$ cat src/rtl/dma_read_logic_if.sv
// ============================================================================
// Module      : dma_read_logic_if
// Description : Signal bundle for the DMA read channel. It carries the
//               control registers, the RAM/arbiter bus and the
//               peripheral-side FIFO push port.
//               The master modport is the DMA read engine. The slave modport
//               is the surrounding system: register file, arbiter, RAM and
//               FIFO.
// Ports       : ctrl_sig_reg, addr_reg, count_reg   control registers
//               mem_request, mem_grant              arbiter handshake
//               mem_addr, mem_rd_enable, mem_rd_data RAM read port
//               full, wr_enable, wr_data            FIFO push port
//               tx_done                             sticky completion flag
// Revision    : 1.0  initial release
// ============================================================================
`default_nettype none

interface dma_read_logic_if;
    logic [31:0] ctrl_sig_reg;
    logic [31:0] addr_reg;
    logic [31:0] count_reg;
    logic        mem_request;
    logic        mem_grant;
    logic [31:0] mem_addr;
    logic        mem_rd_enable;
    logic [31:0] mem_rd_data;
    logic        full;
    logic        wr_enable;
    logic [31:0] wr_data;
    logic        tx_done;

    modport master (
        input  ctrl_sig_reg, addr_reg, count_reg, mem_grant, mem_rd_data, full,
        output mem_request, mem_addr, mem_rd_enable, wr_enable, wr_data, tx_done
    );

    modport slave (
        output ctrl_sig_reg, addr_reg, count_reg, mem_grant, mem_rd_data, full,
        input  mem_request, mem_addr, mem_rd_enable, wr_enable, wr_data, tx_done
    );
endinterface

`default_nettype wire

$ cat src/rtl/dma_read_logic.sv
// ============================================================================
// Module      : dma_read_logic
// Description : DMA read channel. It fetches count_reg words from RAM
//               through the bus arbiter and pushes them, in order, into the
//               peripheral FIFO.
//               The source address is either fixed or advances by ADDR_STEP
//               per word. A sticky tx_done flag is raised on completion.
// Ports       : clk    single clock, all state changes on posedge
//               reset  asynchronous active-high reset
//               bus    dma_read_logic_if.master (control, RAM bus, FIFO port)
// Parameters  : RD_LATENCY  cycles from read strobe to valid read data (>=1)
//               ADDR_STEP   source address increment when ctrl bit2 = 1
// Revision    : 1.0  initial release
// ============================================================================
`default_nettype none

module dma_read_logic #(
    parameter int unsigned RD_LATENCY = 1,
    parameter int unsigned ADDR_STEP  = 4
) (
    input  wire logic         clk,
    input  wire logic         reset,
    dma_read_logic_if.master  bus
);

    localparam int unsigned LAT_W    = $clog2(RD_LATENCY + 1);
    localparam logic [LAT_W-1:0] LAT_LOAD = LAT_W'(RD_LATENCY);
    localparam logic [31:0]      STEP     = 32'(ADDR_STEP);

    typedef enum logic [2:0] {
        S_IDLE    = 3'd0,
        S_BUS_REQ = 3'd1,
        S_ISSUE   = 3'd2,
        S_WAIT    = 3'd3,
        S_PUSH    = 3'd4,
        S_DONE    = 3'd5
    } state_t;

    state_t            state_q,     state_d;
    logic [31:0]       cur_addr_q,  cur_addr_d;
    logic [31:0]       cur_count_q, cur_count_d;
    logic [LAT_W-1:0]  lat_cnt_q,   lat_cnt_d;
    logic [31:0]       data_buf_q,  data_buf_d;
    logic              tx_done_q,   tx_done_d;

    logic        w_active;
    logic        w_mode;
    logic        w_inc;
    logic        w_abort;

    logic        w_mem_request;
    logic [31:0] w_mem_addr;
    logic        w_mem_rd_enable;
    logic        w_wr_enable;
    logic [31:0] w_wr_data;
    logic        w_tx_done;

    assign w_active = bus.ctrl_sig_reg[0];
    assign w_mode   = bus.ctrl_sig_reg[1];
    assign w_inc    = bus.ctrl_sig_reg[2];

    // Losing dma_active or switching to write mode cancels any transfer in
    // progress. The outputs are gated in that same cycle, so a pending push
    // or strobe never escapes.
    assign w_abort  = (state_q != S_IDLE) && (!w_active || w_mode);

    // ------------------------------------------------------------------
    // State register
    // ------------------------------------------------------------------
    always_ff @(posedge clk or posedge reset) begin
        if (reset) begin
            state_q     <= S_IDLE;
            cur_addr_q  <= '0;
            cur_count_q <= '0;
            lat_cnt_q   <= '0;
            data_buf_q  <= '0;
            tx_done_q   <= 1'b0;
        end else begin
            state_q     <= state_d;
            cur_addr_q  <= cur_addr_d;
            cur_count_q <= cur_count_d;
            lat_cnt_q   <= lat_cnt_d;
            data_buf_q  <= data_buf_d;
            tx_done_q   <= tx_done_d;
        end
    end

    // ------------------------------------------------------------------
    // Next-state and output decode
    // ------------------------------------------------------------------
    always_comb begin
        state_d         = state_q;
        cur_addr_d      = cur_addr_q;
        cur_count_d     = cur_count_q;
        lat_cnt_d       = lat_cnt_q;
        data_buf_d      = data_buf_q;
        tx_done_d       = tx_done_q;

        w_mem_request   = 1'b0;
        w_mem_addr      = '0;
        w_mem_rd_enable = 1'b0;
        w_wr_enable     = 1'b0;
        w_wr_data       = '0;
        w_tx_done       = tx_done_q;

        if (w_abort) begin
            // An in-flight word is simply left in data_buf_q; it is never
            // pushed because the next start reloads everything.
            state_d = S_IDLE;
        end else begin
            case (state_q)
                S_IDLE: begin
                    // tx_done holds until software drops dma_active. This
                    // keeps a still-set bit0 from launching a second run.
                    if (!w_active) begin
                        tx_done_d = 1'b0;
                    end
                    if (w_active && !w_mode && !tx_done_q) begin
                        cur_addr_d  = bus.addr_reg;
                        cur_count_d = bus.count_reg;
                        state_d     = (bus.count_reg == 32'd0) ? S_DONE : S_BUS_REQ;
                    end
                end

                S_BUS_REQ: begin
                    w_mem_request = 1'b1;
                    if (bus.mem_grant) begin
                        state_d = S_ISSUE;
                    end
                end

                S_ISSUE: begin
                    w_mem_request = 1'b1;
                    if (bus.mem_grant) begin
                        w_mem_rd_enable = 1'b1;
                        w_mem_addr      = cur_addr_q;
                        lat_cnt_d       = LAT_LOAD;
                        state_d         = S_WAIT;
                    end
                end

                S_WAIT: begin
                    // The read is already in flight, so the bus stays
                    // requested and grant is not re-examined here.
                    w_mem_request = 1'b1;
                    lat_cnt_d     = lat_cnt_q - 1'b1;
                    if (lat_cnt_q == LAT_W'(1)) begin
                        data_buf_d = bus.mem_rd_data;
                        state_d    = S_PUSH;
                    end
                end

                S_PUSH: begin
                    w_mem_request = 1'b1;
                    if (!bus.full) begin
                        w_wr_enable = 1'b1;
                        w_wr_data   = data_buf_q;
                        if (cur_count_q != 32'd0) begin
                            cur_count_d = cur_count_q - 32'd1;
                        end
                        if (w_inc) begin
                            // Natural 32-bit wrap of the source address.
                            cur_addr_d = cur_addr_q + STEP;
                        end
                        state_d = (cur_count_q <= 32'd1) ? S_DONE : S_ISSUE;
                    end
                end

                S_DONE: begin
                    // The flag is visible in this cycle already. It is then
                    // held by tx_done_q.
                    w_tx_done = 1'b1;
                    tx_done_d = 1'b1;
                    state_d   = S_IDLE;
                end

                default: begin
                    state_d = S_IDLE;
                end
            endcase
        end
    end

    assign bus.mem_request   = w_mem_request;
    assign bus.mem_addr      = w_mem_addr;
    assign bus.mem_rd_enable = w_mem_rd_enable;
    assign bus.wr_enable     = w_wr_enable;
    assign bus.wr_data       = w_wr_data;
    assign bus.tx_done       = w_tx_done;

endmodule

`default_nettype wire

$ cat src/flat_wrapper.sv
// flat-port wrapper written by rule: the top's interface ports become plain ports
module dma_read_logic_flat 
#(
    parameter int unsigned RD_LATENCY = 1,
    parameter int unsigned ADDR_STEP  = 4
)
  (clk, reset, bus_ctrl_sig_reg, bus_addr_reg, bus_count_reg, bus_mem_grant, bus_mem_rd_data, bus_full, bus_mem_request, bus_mem_addr, bus_mem_rd_enable, bus_wr_enable, bus_wr_data, bus_tx_done);
  dma_read_logic_if bus_i ();
  input  wire logic clk;
  input  wire logic reset;
  input wire logic [$bits(bus_i.ctrl_sig_reg)-1:0] bus_ctrl_sig_reg;
  input wire logic [$bits(bus_i.addr_reg)-1:0] bus_addr_reg;
  input wire logic [$bits(bus_i.count_reg)-1:0] bus_count_reg;
  input wire logic [$bits(bus_i.mem_grant)-1:0] bus_mem_grant;
  input wire logic [$bits(bus_i.mem_rd_data)-1:0] bus_mem_rd_data;
  input wire logic [$bits(bus_i.full)-1:0] bus_full;
  output wire logic [$bits(bus_i.mem_request)-1:0] bus_mem_request;
  output wire logic [$bits(bus_i.mem_addr)-1:0] bus_mem_addr;
  output wire logic [$bits(bus_i.mem_rd_enable)-1:0] bus_mem_rd_enable;
  output wire logic [$bits(bus_i.wr_enable)-1:0] bus_wr_enable;
  output wire logic [$bits(bus_i.wr_data)-1:0] bus_wr_data;
  output wire logic [$bits(bus_i.tx_done)-1:0] bus_tx_done;
  assign bus_i.ctrl_sig_reg = bus_ctrl_sig_reg;
  assign bus_i.addr_reg = bus_addr_reg;
  assign bus_i.count_reg = bus_count_reg;
  assign bus_i.mem_grant = bus_mem_grant;
  assign bus_i.mem_rd_data = bus_mem_rd_data;
  assign bus_i.full = bus_full;
  assign bus_mem_request = bus_i.mem_request;
  assign bus_mem_addr = bus_i.mem_addr;
  assign bus_mem_rd_enable = bus_i.mem_rd_enable;
  assign bus_wr_enable = bus_i.wr_enable;
  assign bus_wr_data = bus_i.wr_data;
  assign bus_tx_done = bus_i.tx_done;
  dma_read_logic #(.RD_LATENCY(RD_LATENCY), .ADDR_STEP(ADDR_STEP)) u_core (.clk(clk), .reset(reset), .bus(bus_i));
endmodule
$ cat config.mk
export PLATFORM = ihp-sg13g2
export DESIGN_NAME = dma_read_logic_flat
export DESIGN_NICKNAME = d
export VERILOG_FILES = /design/src/rtl/dma_read_logic_if.sv /design/src/rtl/dma_read_logic.sv /design/src/flat_wrapper.sv
export SDC_FILE = /design/constraint.sdc
export NUM_CORES = 1
export LEC_CHECK = 0
export BUFFER_PORTS_ARGS = -buffer_cell sg13g2_buf_2
export CORE_MARGIN = 20
export CORE_UTILIZATION = 30
export DETAILED_ROUTE_END_ITERATION = 12
export GPL_TIMING_DRIVEN = 0
export PLACE_DENSITY = 0.54
export SYNTH_ARGS = -nofsm -noshare
export SYNTH_HDL_FRONTEND = slang
export SYNTH_SLANG_ARGS = --single-unit
$ cat constraint.sdc
create_clock -name clk -period 2.5 [get_ports clk]
set_clock_uncertainty 0.2 [all_clocks]
set_input_delay 0 -clock clk [delete_from_list [all_inputs] [get_ports clk]]
set_output_delay 0 -clock clk [all_outputs]
set_load 0.02 [all_outputs]
== After elaboration in Yosys (flattened, before gate mapping) ==
Cells that the tools add are included.

* Input bits: 132
* Register bits after elaboration: 101
* Output and inout port bits: 68
* Logic and storage cells: 85

* Multiplexer cells: 37
* Bitwise operators: 1
* Order comparisons: 1
* Add/sub/neg operators: 3
* Equal/unequal tests: 16
* Reductions and logical operators: 21

{| class="wikitable"
|+ Operators by type and width
! kind !! count
|-
| 2-to-1 mux 32 bit || 12
|-
| one-hot mux 32 bit (2 select lines) || 2
|-
| adder 32 x 3 -> 32 bit (second input constant) || 1
|-
| less-or-equal comparator 32 x 1 -> 1 bit (second input constant) || 1
|-
| logical NOT 32 bit || 1
|-
| nonzero test 32 bit || 1
|-
| subtractor 32 x 1 -> 32 bit (second input constant) || 1
|-
| 2-to-1 mux 3 bit || 8
|-
| one-hot mux 3 bit (5 select lines) || 1
|-
| AND reduction 5 bit || 3
|-
| 2-to-1 mux 1 bit || 12
|-
| inequality test 3 x 2 -> 1 bit (second input constant) || 3
|-
| AND reduction 3 bit || 3
|-
| inequality test 2 bit (second input constant) || 4
|-
| equality test 3 x 2 -> 1 bit (second input constant) || 2
|-
| equality test 3 bit (second input constant) || 2
|-
| inequality test 3 x 1 -> 1 bit (second input constant) || 2
|-
| nonzero test 2 bit || 3
|-
| inequality test 2 x 1 -> 1 bit (second input constant) || 2
|-
| one-hot mux 1 bit (2 select lines) || 2
|-
| OR reduction 4 bit || 1
|-
| equality test 3 x 1 -> 1 bit (second input constant) || 1
|-
| logical AND 1 bit || 3
|-
| logical NOT 1 bit || 3
|-
| other kinds (5) || 5
|}

== Logic depth before layout (Yosys ltp) ==
Gate-level depths: netlist of run 1.

* Word-level depth: 6
* Gate-level depth with buffers: 10
* Gate-level depth less buffers: 5

== Least setup slack after synthesis of run 1 ==
Ideal clock, no wire load.

* Path type: register -> register
* From: reg u_core.cur_count_q[5]
* To: reg u_core.cur_count_q[18]
* Path buffers: 5
* Cell stages (with the launch flop): 11
* Period minus slack after synthesis: 1541 ps
* Data required time: 2178 ps
* Data arrival time: 1219 ps
* Library setup time: 122 ps
* Path slack: 959 ps
* Path through: dfrbpq_1 -> buf_8 -> nor4_2 -> and4_1 -> buf_8 -> nand4_1 -> buf_4 -> nand2_2 -> buf_8 -> buf_16 -> o21ai_1

* Cells in the longest elaborated chain, start to end: 4
* Elaborated cells between the ends (all ways): 7
* Classes of those cells: add/sub (1); eq/ne (1); mux (3); reduce/logical (2)

{| class="wikitable"
|+ RTL lines
! what !! line !! text
|-
| start: declaration || dma_read_logic.sv:41 || <nowiki>logic [31:0] cur_count_q, cur_count_d;</nowiki>
|-
| start signal: assignment || dma_read_logic.sv:81 || <nowiki>cur_count_q <= cur_count_d;</nowiki>
|-
| subtractor 32 x 1 -> 32 bit || dma_read_logic.sv:159 || <nowiki>cur_count_d = cur_count_q - 32'd1;</nowiki>
|-
| 2-to-1 mux 32 bit || dma_read_logic.sv:158 || <nowiki>if (cur_count_q != 32'd0) begin</nowiki>
|-
| 2-to-1 mux 32 bit || dma_read_logic.sv:155 || <nowiki>if (!bus.full) begin</nowiki>
|-
| one-hot mux 32 bit (2 select lines) || dma_read_logic.sv:111 || <nowiki>case (state_q)</nowiki>
|}

Parallel ways exist; a longest one is shown, timed or not. The select of a mux whose other input is x is not followed.
A chain may end at the register's enable or synchronous reset.

== Final worst setup path of run 1 ==
* From: reg u_core.cur_count_q[8]
* To: reg u_core.cur_count_q[0]

* Cells in the longest elaborated chain, start to end: 3

{| class="wikitable"
|+ RTL lines
! what !! line
|-
| nonzero test 32 bit || dma_read_logic.sv:158
|-
| inequality test 2 x 1 -> 1 bit (no line) || -
|-
| AND reduction 5 bit (no line) || -
|}

Every way passes these cells.

==> metrics.md, run 1 <==
| Metric | Value |
|---|---|
| Multi-input logic area | 5683 um2 |
| DIE AREA | 55850 um2 |
| CTS clock-pin slew for the worst setup and hold paths | 0.03 ns |
| CTS tree | done |
| Sequential Area | 4948 um2 |
| Total GRT Usage | 0.08525 |
| Maxcap violations | 0 |
| Die width | 236.3 um |
| Share of cells above drive strength 1 | 0.2018 |
| DR iter-0 viols | 454 |
| CP cell instances | buf_1 > nor4_1 > and4_1 > buf_8 > nand4_1 > buf_4 > buf_2 > nand2_2 > buf_8 > buf_2 > buf_16 > buf_2 > o21ai_1 |
| Total CTS buffers | 17 |
| Largest net degree at the start of global routing | 17 |
| Power, Total | 6.447 mW |
| Simple-Gate Fraction of Synth Area | 0.2636 |
| Final std cells w/o fill | 1130 |
| Final nets | 1253 |
| Tmin final | 2.325 ns |
| HP Class | in2reg |
| Bufs and invs on worst path | 8 |
| Tcrit/Tclk final | 0.9298 |
| GRT overflow | 0 |
| Crit path arrival time | 2.30 ns |
| Core Region | 37750 um2 |
| Finished Cell Area | 16130 um2 |
| Cell row count | 51 |
| Fmax achieved | 430.2 MHz |
| Violated checks | fanout limit |
| Synth-to-layout area growth | 39.51% |
| Largest family of logic cells by synthesized area | simple AND/OR/NAND/NOR gates |
| Via count | 7017 |
| Placed cell areas | 13560 um2 |
| Fillers | 2328 |
| Seq/Total Area, Yosys | 0.4279 |
| Slowest CP cell | nor4_1 |
| Fin. max-slew vios | 0 |
| R2R setup slack | 0.18 ns |
| Final Hold Fails | 0 |
| Setup TNS | 0 ns |
| CTS root buf | buf_8 |
| Power per Cell Area | 399.7 nW/um2 |
| Antenna Cells | 0 |
| Placed insts | 994 |
| Worst-Margin Slew | 0.5122 ns |
| Startpoint Class | flip-flop |
| Vias per cell | 6.210 |
| Max-slew headroom | 0.7957 |
| Register bit count reported by yosys | 101 |
| CP endpoint kind | flip-flop |
| Antenna violations before repair | 0 |
| CP top delay family | buffers and inverters |
| Crit path largest cell delay | 0.31 ns |
| I/O pin cnt | 200 |
| Post-synthesis cell area | 11560 um2 |
| Drt pass-1 iters | 5 |
| Max-fanout violation count | 1 |
| Leakage power | 1466 nW |
| Ys Warns | 1 |
| Clock Latency Late Sink | 0.30 ns |
| H-tree levels | 4 |
| Tap cells | 0 |
| CP Class | reg2reg |
| WL/cell | 32.38 um |
| Post-synthesis xor/xnor area fraction | 0 |
| Most frequent cell on the critical path | buf_2 |
| Routability cong. | 0.4873 |
| Synthesized netlist cell count | 761 |
| Routed WL | 36.58 mm |
| Initial Util | 0.3063 |
| Vias in the first global route | 7101 |
| Syn avg cell area | 15.19 um2 |
| Status | finished, violations left |
| CTS max path bufs | 2 |
| Synthesized Nets | 893 |
| Max FO, Critical Path | 8 |
| ANT nets after route | 0 |
| Number of remaining DRC errors | 0 |
| Mux cell area share after synthesis | 0.05806 |
| Worst EP required | 2.47 ns |
| TritonCTS Sinks | 101 |
| Detail Placement HPWL | 28.26 mm |
| Chip Height | 236.3 um |
| Complex-gate fraction of the synthesized area | 0.1697 |
| Unique masters post-synth | 32 |
| Largest vdd supply drop | 0.005532 V |
| Number of port buffers | 170 |
| Unrepaired setup endpoints after global routing | no |
| Wire length of the first global-routing pass | 53.13 mm |
| Setup violators final | 0 |
==> power breakdown <==
group / internal, mW / switching [mW] / total (mW)
registers: 3.18 / 0.346 / 3.52
clock network: 0.972 / 0.520 / 1.49
logic: 0.703 / 0.728 / 1.43
total: 4.85 / 1.59 / 6.45
==> placed cells by master (no fill, tap or decap) <==
cell type / instances
nand4_1: 16
and2_1: 77
a221oi_1: 7
nand2b_1: 11
and3_1: 10
a22oi_1: 29
a21o_1: 16
mux2_1: 37
nor2_2: 2
buf_4: 3
buf_16: 17
nand3b_1: 4
or2_1: 11
buf_2: 191
or3_1: 4
and4_1: 13
buf_1: 109
dlygate4sd3_1: 107
o21ai_1: 102
inv_1: 46
nor3_2: 2
nor2_1: 34
nand3_1: 29
nand2_2: 1
dfrbpq_1: 101
nor4_2: 5
nand2_1: 31
or4_1: 10
a21oi_1: 46
nor3_1: 28
nor4_1: 18
nor2b_1: 6
buf_8: 7
==> worst paths after layout <==
check	end	from	depth (start not counted)
worst max register to register	u_core.cur_count_q[0]	u_core.cur_count_q[8]	13
min in group asynchronous	u_core.data_buf_q[3]	reset	4
max in group asynchronous	u_core.data_buf_q[7]	reset	7
worst min-delay path	u_core.data_buf_q[27]	bus_mem_rd_data[27]	3
worst min register to register	u_core.cur_count_q[28]	u_core.cur_count_q[28]	2
worst max-delay path	u_core.cur_count_q[0]	u_core.cur_count_q[8]	13
==> tightest hold or removal path: stages <==
cell and delay [ns]:
dlygate4sd3_1 0.34, buf_2 0.07, mux2_1 0.08
==> cells in the mapped netlist <==
cell type,instances,area share
nand2_2,1,0.00094
a221oi_1,7,0.0088
buf_1,48,0.030
nor2_2,2,0.0019
buf_16,1,0.0039
and3_1,10,0.011
nor3_2,2,0.0028
nand3_1,29,0.023
or2_1,11,0.0086
and4_1,13,0.016
a21o_1,16,0.018
nor2_1,34,0.021
o21ai_1,102,0.080
nor4_2,5,0.0094
a21oi_1,46,0.036
nor2b_1,6,0.0047
inv_1,35,0.016
buf_4,3,0.0038
or4_1,10,0.013
mux2_1,37,0.058
dfrbpq_1,101,0.43
nand2b_1,11,0.0086
nor4_1,18,0.017
and2_1,77,0.060
a22oi_1,29,0.027
or3_1,4,0.0044
nand3b_1,4,0.0044
nand4_1,16,0.015
buf_8,6,0.012
nor3_1,28,0.022
buf_2,18,0.014
nand2_1,31,0.019
==> routing by layer <==
metal | wire length [um] | GRT usage | vias to the layer above
Metal1 | - | - | 3514
Metal2 | 19190 | 0.2121 | 3265
Metal3 | 16100 | 0.1360 | 234
Metal4 | 1286 | 0.0008648 | 4
Metal5 | 13 | 0 | -
==> cell families after synthesis <==
| logic type | count (synthesis) |
|---|---|
| AO/OA/AOI/OAI | 200 |
| buffers and inverters | 111 |
| flip-flops | 101 |
| multiplexers | 37 |
| AND/OR/NAND/NOR | 312 |
==> stage by stage <==
step	hold WS [ns]	setup WS (ns)	util
global placement	-0.01957	-0.6957	0.3471
global route	0.02844	0.06306	0.4273
detailed placement	-0.01871	-0.05286	0.3592
floorplan	-0.09959	0.3537	-
finish	0.04993	0.1754	0.4273
CTS	0.01936	0.03716	0.4272
==> state kept, by name (all words and copies together) (netlist names) <==
| register | flops |
|---|---|
| u_core.cur_addr_q | 32 |
| u_core.cur_count_q | 32 |
| u_core.data_buf_q | 32 |
| u_core.state_q | 3 |
| u_core.lat_cnt_q | 1 |
| u_core.tx_done_q | 1 |
==> timing repair <==
action                     CTS  global route
hold buffers               107             0
setup endpoints to repair    8             8
pin swaps                    3             0
resized for setup            1             2
setup buffers                1             0
hold endpoints to repair   103             0
==> area by class of cell <==
class	count	share of cell area
clock inverters	11	0.003712
flip-flops and latches	101	0.3067
inverters	35	0.01181
plain buffers	76	0.04600
multi-input cells	549	0.3523
repair buffers	341	0.2330
clock buffers	17	0.04645
Note: power is estimated with default switching activity, not from simulation.
==> run 2, diff against run 1 <==
CORE_UTILIZATION = 54   (was 30)
MAX_ROUTING_LAYER = Metal4   (was not set)
PLACE_DENSITY = 0.86   (was 0.54)
==> run 2 against run 1 <==
  * The run still ends with fanout limit unresolved
  * Sequential power up 1%
  * First-iteration DRC count up 44%
  * Combinational power up 3%
  * Cell area up 0.30%
  * Sequential cell count unchanged
  * Non-clock buffer count up 6
  * Critical path depth unchanged
  * Hold slack better by 0.0070 ns
  * Total power up 1.1%
  * Register-to-register slack worse by 0.11 ns
  * Wire length down 0.56%
  * Largest power group unchanged
  * Highest routed layer is now Metal4
==> metrics.md, run 2 (synthesis results as in run 1) <==
| Metric | Value |
|---|---|
| Status | finished, violations left |
| Violated checks | fanout limit |
| Cell row count | 38 |
| DR iter-0 viols | 654 |
| Largest regs | u_core.cur_addr_q x32, u_core.cur_count_q x32, u_core.data_buf_q x32 |
| Drt pass-1 iters | 5 |
| WL/cell | 32.02 um |
| HP Class | in2reg |
| Most common cell after layout, fill and taps aside | buf_2 |
| Pre-CTS WS | 0.06522 ns |
| Startpoint Class | flip-flop |
| Max-fanout violation count | 1 |
| Fin. max-slew vios | 0 |
| Crit path from | u_core.cur_count_q[8] |
| Antenna Cells | 0 |
| Final std cells w/o fill | 1136 |
| DRT Metal2 WL | 18.06 mm |
| Number of port buffers | 170 |
| DIE AREA | 34720 um2 |
| Sequential share of power | 0.546 |
| Routed length on Metal3 | 14.86 mm |
| Finished Cell Area | 16180 um2 |
| Max-slew headroom | 0.8000 |
| Power, Total | 6.520 mW |
| Placed cell areas | 13580 um2 |
| Die width | 186.3 um |
| Vias in the first global route | 7389 |
| Multi-input logic area | 5686 um2 |
| Hold path start | bus_mem_rd_data[19] |
| Total CTS buffers | 17 |
| Max FO, Critical Path | 8 |
| Post-layout util | 0.7720 |
| Final Hold Fails | 0 |
| CP Class | reg2reg |
| Setup ws final | 0.06618 ns |
| Clk pwr share | 0.228 |
| Chip Height | 186.3 um |
| Sequential Area | 4948 um2 |
| Fillers | 797 |
| R2R Path Start | u_core.cur_count_q[8] |
| Leakage power | 455.9 nW |
| Wire length of the first global-routing pass | 53.22 mm |
| Tap cells | 0 |
| Final nets | 1259 |
| Comb power frac | 0.226 |
| Initial Util | 0.5517 |
| Power per Cell Area | 402.9 nW/um2 |
| Switching pwr | 1.669 mW |
| CTS max path bufs | 2 |
| Most frequent cells in the layout | buf_2 (192), buf_1 (114), dlygate4sd3_1 (107), o21ai_1 (102), dfrbpq_1 (101) |
| H-tree levels | 4 |
| Crit path arrival time | 2.40 ns |
| Routed Metal4 length | 3.461 mm |
| Antenna violations before repair | 0 |
| CTS root buf | buf_8 |
| Routability cong. | 0.6365 |
| Detail Placement HPWL | 25.05 mm |
| Total GRT Usage | 0.1889 |
| Largest net degree at the start of global routing | 17 |
| Tmin final | 2.434 ns |
| Largest vdd supply drop | 0.007193 V |
| Sw Share | 0.2559 |
| Setup violators final | 0 |
| Vias per cell | 6.745 |
| Number of remaining DRC errors | 0 |
| GRT overflow | 0 |
| CP endpoint kind | flip-flop |
| Via count | 7662 |
| Synth-to-layout area growth | 39.93% |
| Worst EP required | 2.47 ns |
| I/O pin cnt | 200 |
| ANT nets after route | 0 |
| Maxcap violations | 0 |
| Share of cells above drive strength 1 | 0.2025 |
| Worst-Margin Slew | 0.5014 ns |
| Placed insts | 996 |
| Clock Latency Late Sink | 0.30 ns |
| Tcrit/Tclk final | 0.9735 |
| Core Region | 20960 um2 |
| Fmax achieved | 410.9 MHz |
| Routed WL | 36.38 mm |
| CTS clock-pin slew for the worst setup and hold paths | 0.03 ns |
| Cell Int Power | 4.851 mW |
| CTS tree | done |
| TritonCTS Sinks | 101 |
-- run 2: cell count changes in the layout (fill, tap and decap cells not counted) --
| cell | before | now |
|---|---|---|
| buf_1 | 109 | 114 |
| buf_2 | 191 | 192 |
| nor2_1 | 34 | 33 |
| nor2_2 | 2 | 3 |
-- run 2: area by class of cell --
cell class / instances / area share
plain buffers: 76 / 0.04597
clock buffers: 17 / 0.04631
clock inverters: 11 / 0.003700
inverters: 35 / 0.01177
multi-input cells: 549 / 0.3514
flip-flops and latches: 101 / 0.3058
repair buffers: 347 / 0.2350
-- run 2: repair_timing --
action                                  4_1_cts  5_1_grt
hold buffers                                107        0
gates resized for setup                       0        5
setup buffers                                 0        5
hold endpoints to repair                    106        0
endpoints found under the setup margin        0        9
-- run 2: critical path: stages, from the launching register on --
cell and delay, ns:
dfrbpq_1 0.18, buf_1 0.14, nor4_1 0.28, and4_1 0.25, buf_8 0.09, nand4_1 0.12, buf_4 0.12, buf_1 0.16
nand2_2 0.08, buf_8 0.08, buf_2 0.15, buf_16 0.11, buf_1 0.21, o21ai_1 0.12
-- run 2: power groups by stage --
| stage | combinational [mW] | sequential, mW | clock (mW) |
|---|---|---|---|
| 2_1_floorplan | 0.946 | 3.43 | 0 |
| 3_3_place_gp | 1.18 | 3.53 | 0 |
| 3_5_place_dp | 1.26 | 3.54 | 0 |
| 4_1_cts | 1.39 | 3.52 | 1.47 |
| 5_1_grt | 1.59 | 3.61 | 1.54 |
| 6_report | 1.47 | 3.56 | 1.49 |
-- run 2: routing by layer --
| layer | up-vias | part of all wire | global-route usage |
|---|---|---|---|
| Metal1 | 3514 | - | - |
| Metal2 | 3594 | 0.50 | 0.3539 |
| Metal3 | 554 | 0.41 | 0.1960 |
| Metal4 | 0 | 0.095 | 0.01456 |
| Metal5 | - | 0 | - |
-- run 2: final timing paths --
| path | end | slack (ns) | cells past startpoint |
|---|---|---|---|
| setup / recovery | u_core.cur_count_q[0] | 0.07 | 13 |
| hold / removal | u_core.data_buf_q[19] | 0.06 | 3 |
| setup reg to reg | u_core.cur_count_q[0] | 0.07 | 13 |
| hold reg to reg | u_core.cur_addr_q[5] | 0.11 | 2 |
| max in group asynchronous | u_core.cur_count_q[5] | 1.13 | 6 |
| min in group asynchronous | u_core.data_buf_q[20] | 0.31 | 4 |
-- run 2: through the flow --
stage / setup TNS, ns / hold WS [ns]
2_1_floorplan: 0 / -0.09959
3_3_place_gp: -36.49 / -0.02045
3_5_place_dp: 0 / -0.01806
4_1_cts: 0 / 0.03476
5_1_grt: -0.04106 / 0.03923
6_report: 0 / 0.05693
==> run 3, diff against run 2 <==
CORE_UTILIZATION = 35   (was 54)
PLACE_DENSITY = 0.61   (was 0.86)
==> run 3 against run 2 <==
  * The flow still finishes with violations (fanout limit)
  * Sequential share of layout area up 0.10 points
  * Combinational power down 3%
  * Register-to-register slack gained 0.08 ns
  * Non-clock buffer count shrank 7
  * Highest routed layer unchanged
  * Largest power group unchanged
  * Fmax up 3.5%
  * Hold slack lost 0.010 ns
  * Wire length decreased by 2.7%
  * Total power is 1.3% lower
  * Core utilization shrank 27 points
==> metrics.md, run 3 (synthesis results as in run 1) <==
| Metric | Value |
|---|---|
| ANT nets after route | 0 |
| FF-to-FF path depth | 12 |
| Final std cells w/o fill | 1129 |
| I/O pin cnt | 200 |
| Vias in the first global route | 7160 |
| CP top delay family | buffers and inverters |
| Worst reg2reg path endpoint | u_core.cur_count_q[0] |
| Tap cells | 0 |
| Setup violators final | 0 |
| Total CTS buffers | 17 |
| Routed WL | 35.40 mm |
| Tmin final | 2.351 ns |
| Final Hold Fails | 0 |
| Initial Util | 0.3587 |
| Antenna Cells | 0 |
| Wire length of the first global-routing pass | 51.80 mm |
| Post-layout util | 0.5003 |
| CTS clock-pin slew for the worst setup and hold paths | 0.03 ns |
| TritonCTS Sinks | 101 |
| Vias per cell | 6.277 |
| Violated checks | fanout limit |
| Setup TNS | 0 ns |
| Hold depth | 3 |
| Crit path from | u_core.cur_count_q[24] |
| Status | finished, violations left |
| Startpoint Class | flip-flop |
| DIE AREA | 49180 um2 |
| Fillers | 1889 |
| CTS root buf | buf_8 |
| Placed insts | 994 |
| Chip Height | 221.8 um |
| R2R setup slack | 0.15 ns |
| H-tree levels | 4 |
| Hold path start | bus_mem_rd_data[29] |
| CP endpoint kind | flip-flop |
| Final nets | 1252 |
| Hold Path Sink | u_core.data_buf_q[29] |
| Antenna violations before repair | 0 |
| Slowest CP cell | nor4_2 |
| Hold WS | 0.04646 ns |
| CP cell instances | or4_1 > buf_4 > nor4_2 > nand4_1 > buf_4 > buf_1 > nand2_2 > buf_8 > buf_2 > buf_16 > buf_2 > o21ai_1 |
| HP Class | in2reg |
| WL/cell | 31.35 um |
| Fin. max-slew vios | 0 |
| Synth-to-layout area growth | 39.46% |
| Drt pass-1 iters | 5 |
| Share of cells above drive strength 1 | 0.2028 |
| Most frequent cells in the layout | buf_2 (192), buf_1 (107), dlygate4sd3_1 (107), o21ai_1 (102), dfrbpq_1 (101) |
| Largest net degree at the start of global routing | 17 |
| Total GRT Usage | 0.1302 |
| R2R Path Start | u_core.cur_count_q[24] |
| Pre-CTS WS | -0.04393 ns |
| Worst-Margin Slew | 0.5057 ns |
| Number of remaining DRC errors | 0 |
| Power per Cell Area | 399.1 nW/um2 |
| CTS max path bufs | 2 |
| Cell row count | 47 |
| Tcrit/Tclk final | 0.9405 |
| Max-slew headroom | 0.7983 |
| Via count | 7087 |
| DR iter-0 viols | 432 |
| Max-fanout violation count | 1 |
| Leakage power | 1123 nW |
| CTS tree | done |
| Core Region | 32230 um2 |
| Fmax achieved | 425.3 MHz |
| Number of port buffers | 170 |
| Largest regs | u_core.cur_addr_q x32, u_core.cur_count_q x32, u_core.data_buf_q x32 |
| Crit path largest cell delay | 0.34 ns |
| Clock Latency Late Sink | 0.30 ns |
| Die width | 221.8 um |
| Routability cong. | 0.6047 |
| Crit path arrival time | 2.33 ns |
| Unrepaired setup endpoints after global routing | no |
| Max FO, Critical Path | 8 |
| Largest vdd supply drop | 0.005352 V |
| Worst EP required | 2.47 ns |
| CP Class | reg2reg |
| GRT overflow | 0 |
| Most common cell after layout, fill and taps aside | buf_2 |
| Bufs and invs on worst path | 7 |
| Setup ws final | 0.1489 ns |
| Maxcap violations | 0 |
| Detail Placement HPWL | 26.97 mm |
-- run 3: repair_timing --
item / in CTS / in global routing
hold endpoints to repair: 103 / 0
hold buffers: 107 / 0
setup endpoints to repair: 8 / 9
setup buffers: 0 / 0
gates resized for setup: 1 / 3
-- run 3: metrics by stage --
| stage | area, um2 | power, mW |
|---|---|---|
| after global routing | 16130 | 6.710 |
| after floorplan | 11560 | 4.375 |
| after detailed placement | 13560 | 4.799 |
| after global placement | 13110 | 4.760 |
| after CTS | 16120 | 6.428 |
| final | 16130 | 6.436 |
-- run 3: how the worst max path moves through the flow --
stage,endpoint,slack (ns),cells after the start
final,u_core.cur_count_q[0],0.15,12
after global routing,u_core.cur_count_q[0],0.02,12
after CTS,u_core.cur_count_q[0],0.03,14
after detailed placement,u_core.cur_count_q[0],-0.04,14
after global placement,u_core.cur_count_q[0],-0.61,2
after floorplan,u_core.cur_addr_q[0],0.35,1
-- run 3: metal layers --
layer,track usage,routed length (um)
Metal2,0.2391,18290
Metal3,0.1452,15320
Metal4,0.002167,1790
Metal5,-,0
-- run 3: cell type report --
| class | count | area [um2] | area share |
|---|---|---|---|
| multi-input combinational | 549 | 5683 | 0.3524 |
| buffer | 76 | 742.1 | 0.04602 |
| clock buffer | 17 | 749.3 | 0.04647 |
| inverter | 35 | 190.5 | 0.01181 |
| timing repair buffer | 340 | 3754 | 0.2328 |
| clock inverter | 11 | 59.88 | 0.003713 |
| sequential | 101 | 4948 | 0.3068 |
-- run 3: power by group --
part	switching, mW	total, mW	internal [mW]
clock	0.522	1.50	0.972
combinational	0.726	1.42	0.697
sequential	0.341	3.52	3.18
total	1.59	6.44	4.85
-- run 3: worst reg2reg max path: stages (launching register included) --
cell and delay (ns):
dfrbpq_1 0.20, or4_1 0.21, buf_4 0.09, nor4_2 0.34, nand4_1 0.20, buf_4 0.11
buf_1 0.18, nand2_2 0.08, buf_8 0.08, buf_2 0.15, buf_16 0.11, buf_2 0.15
o21ai_1 0.11
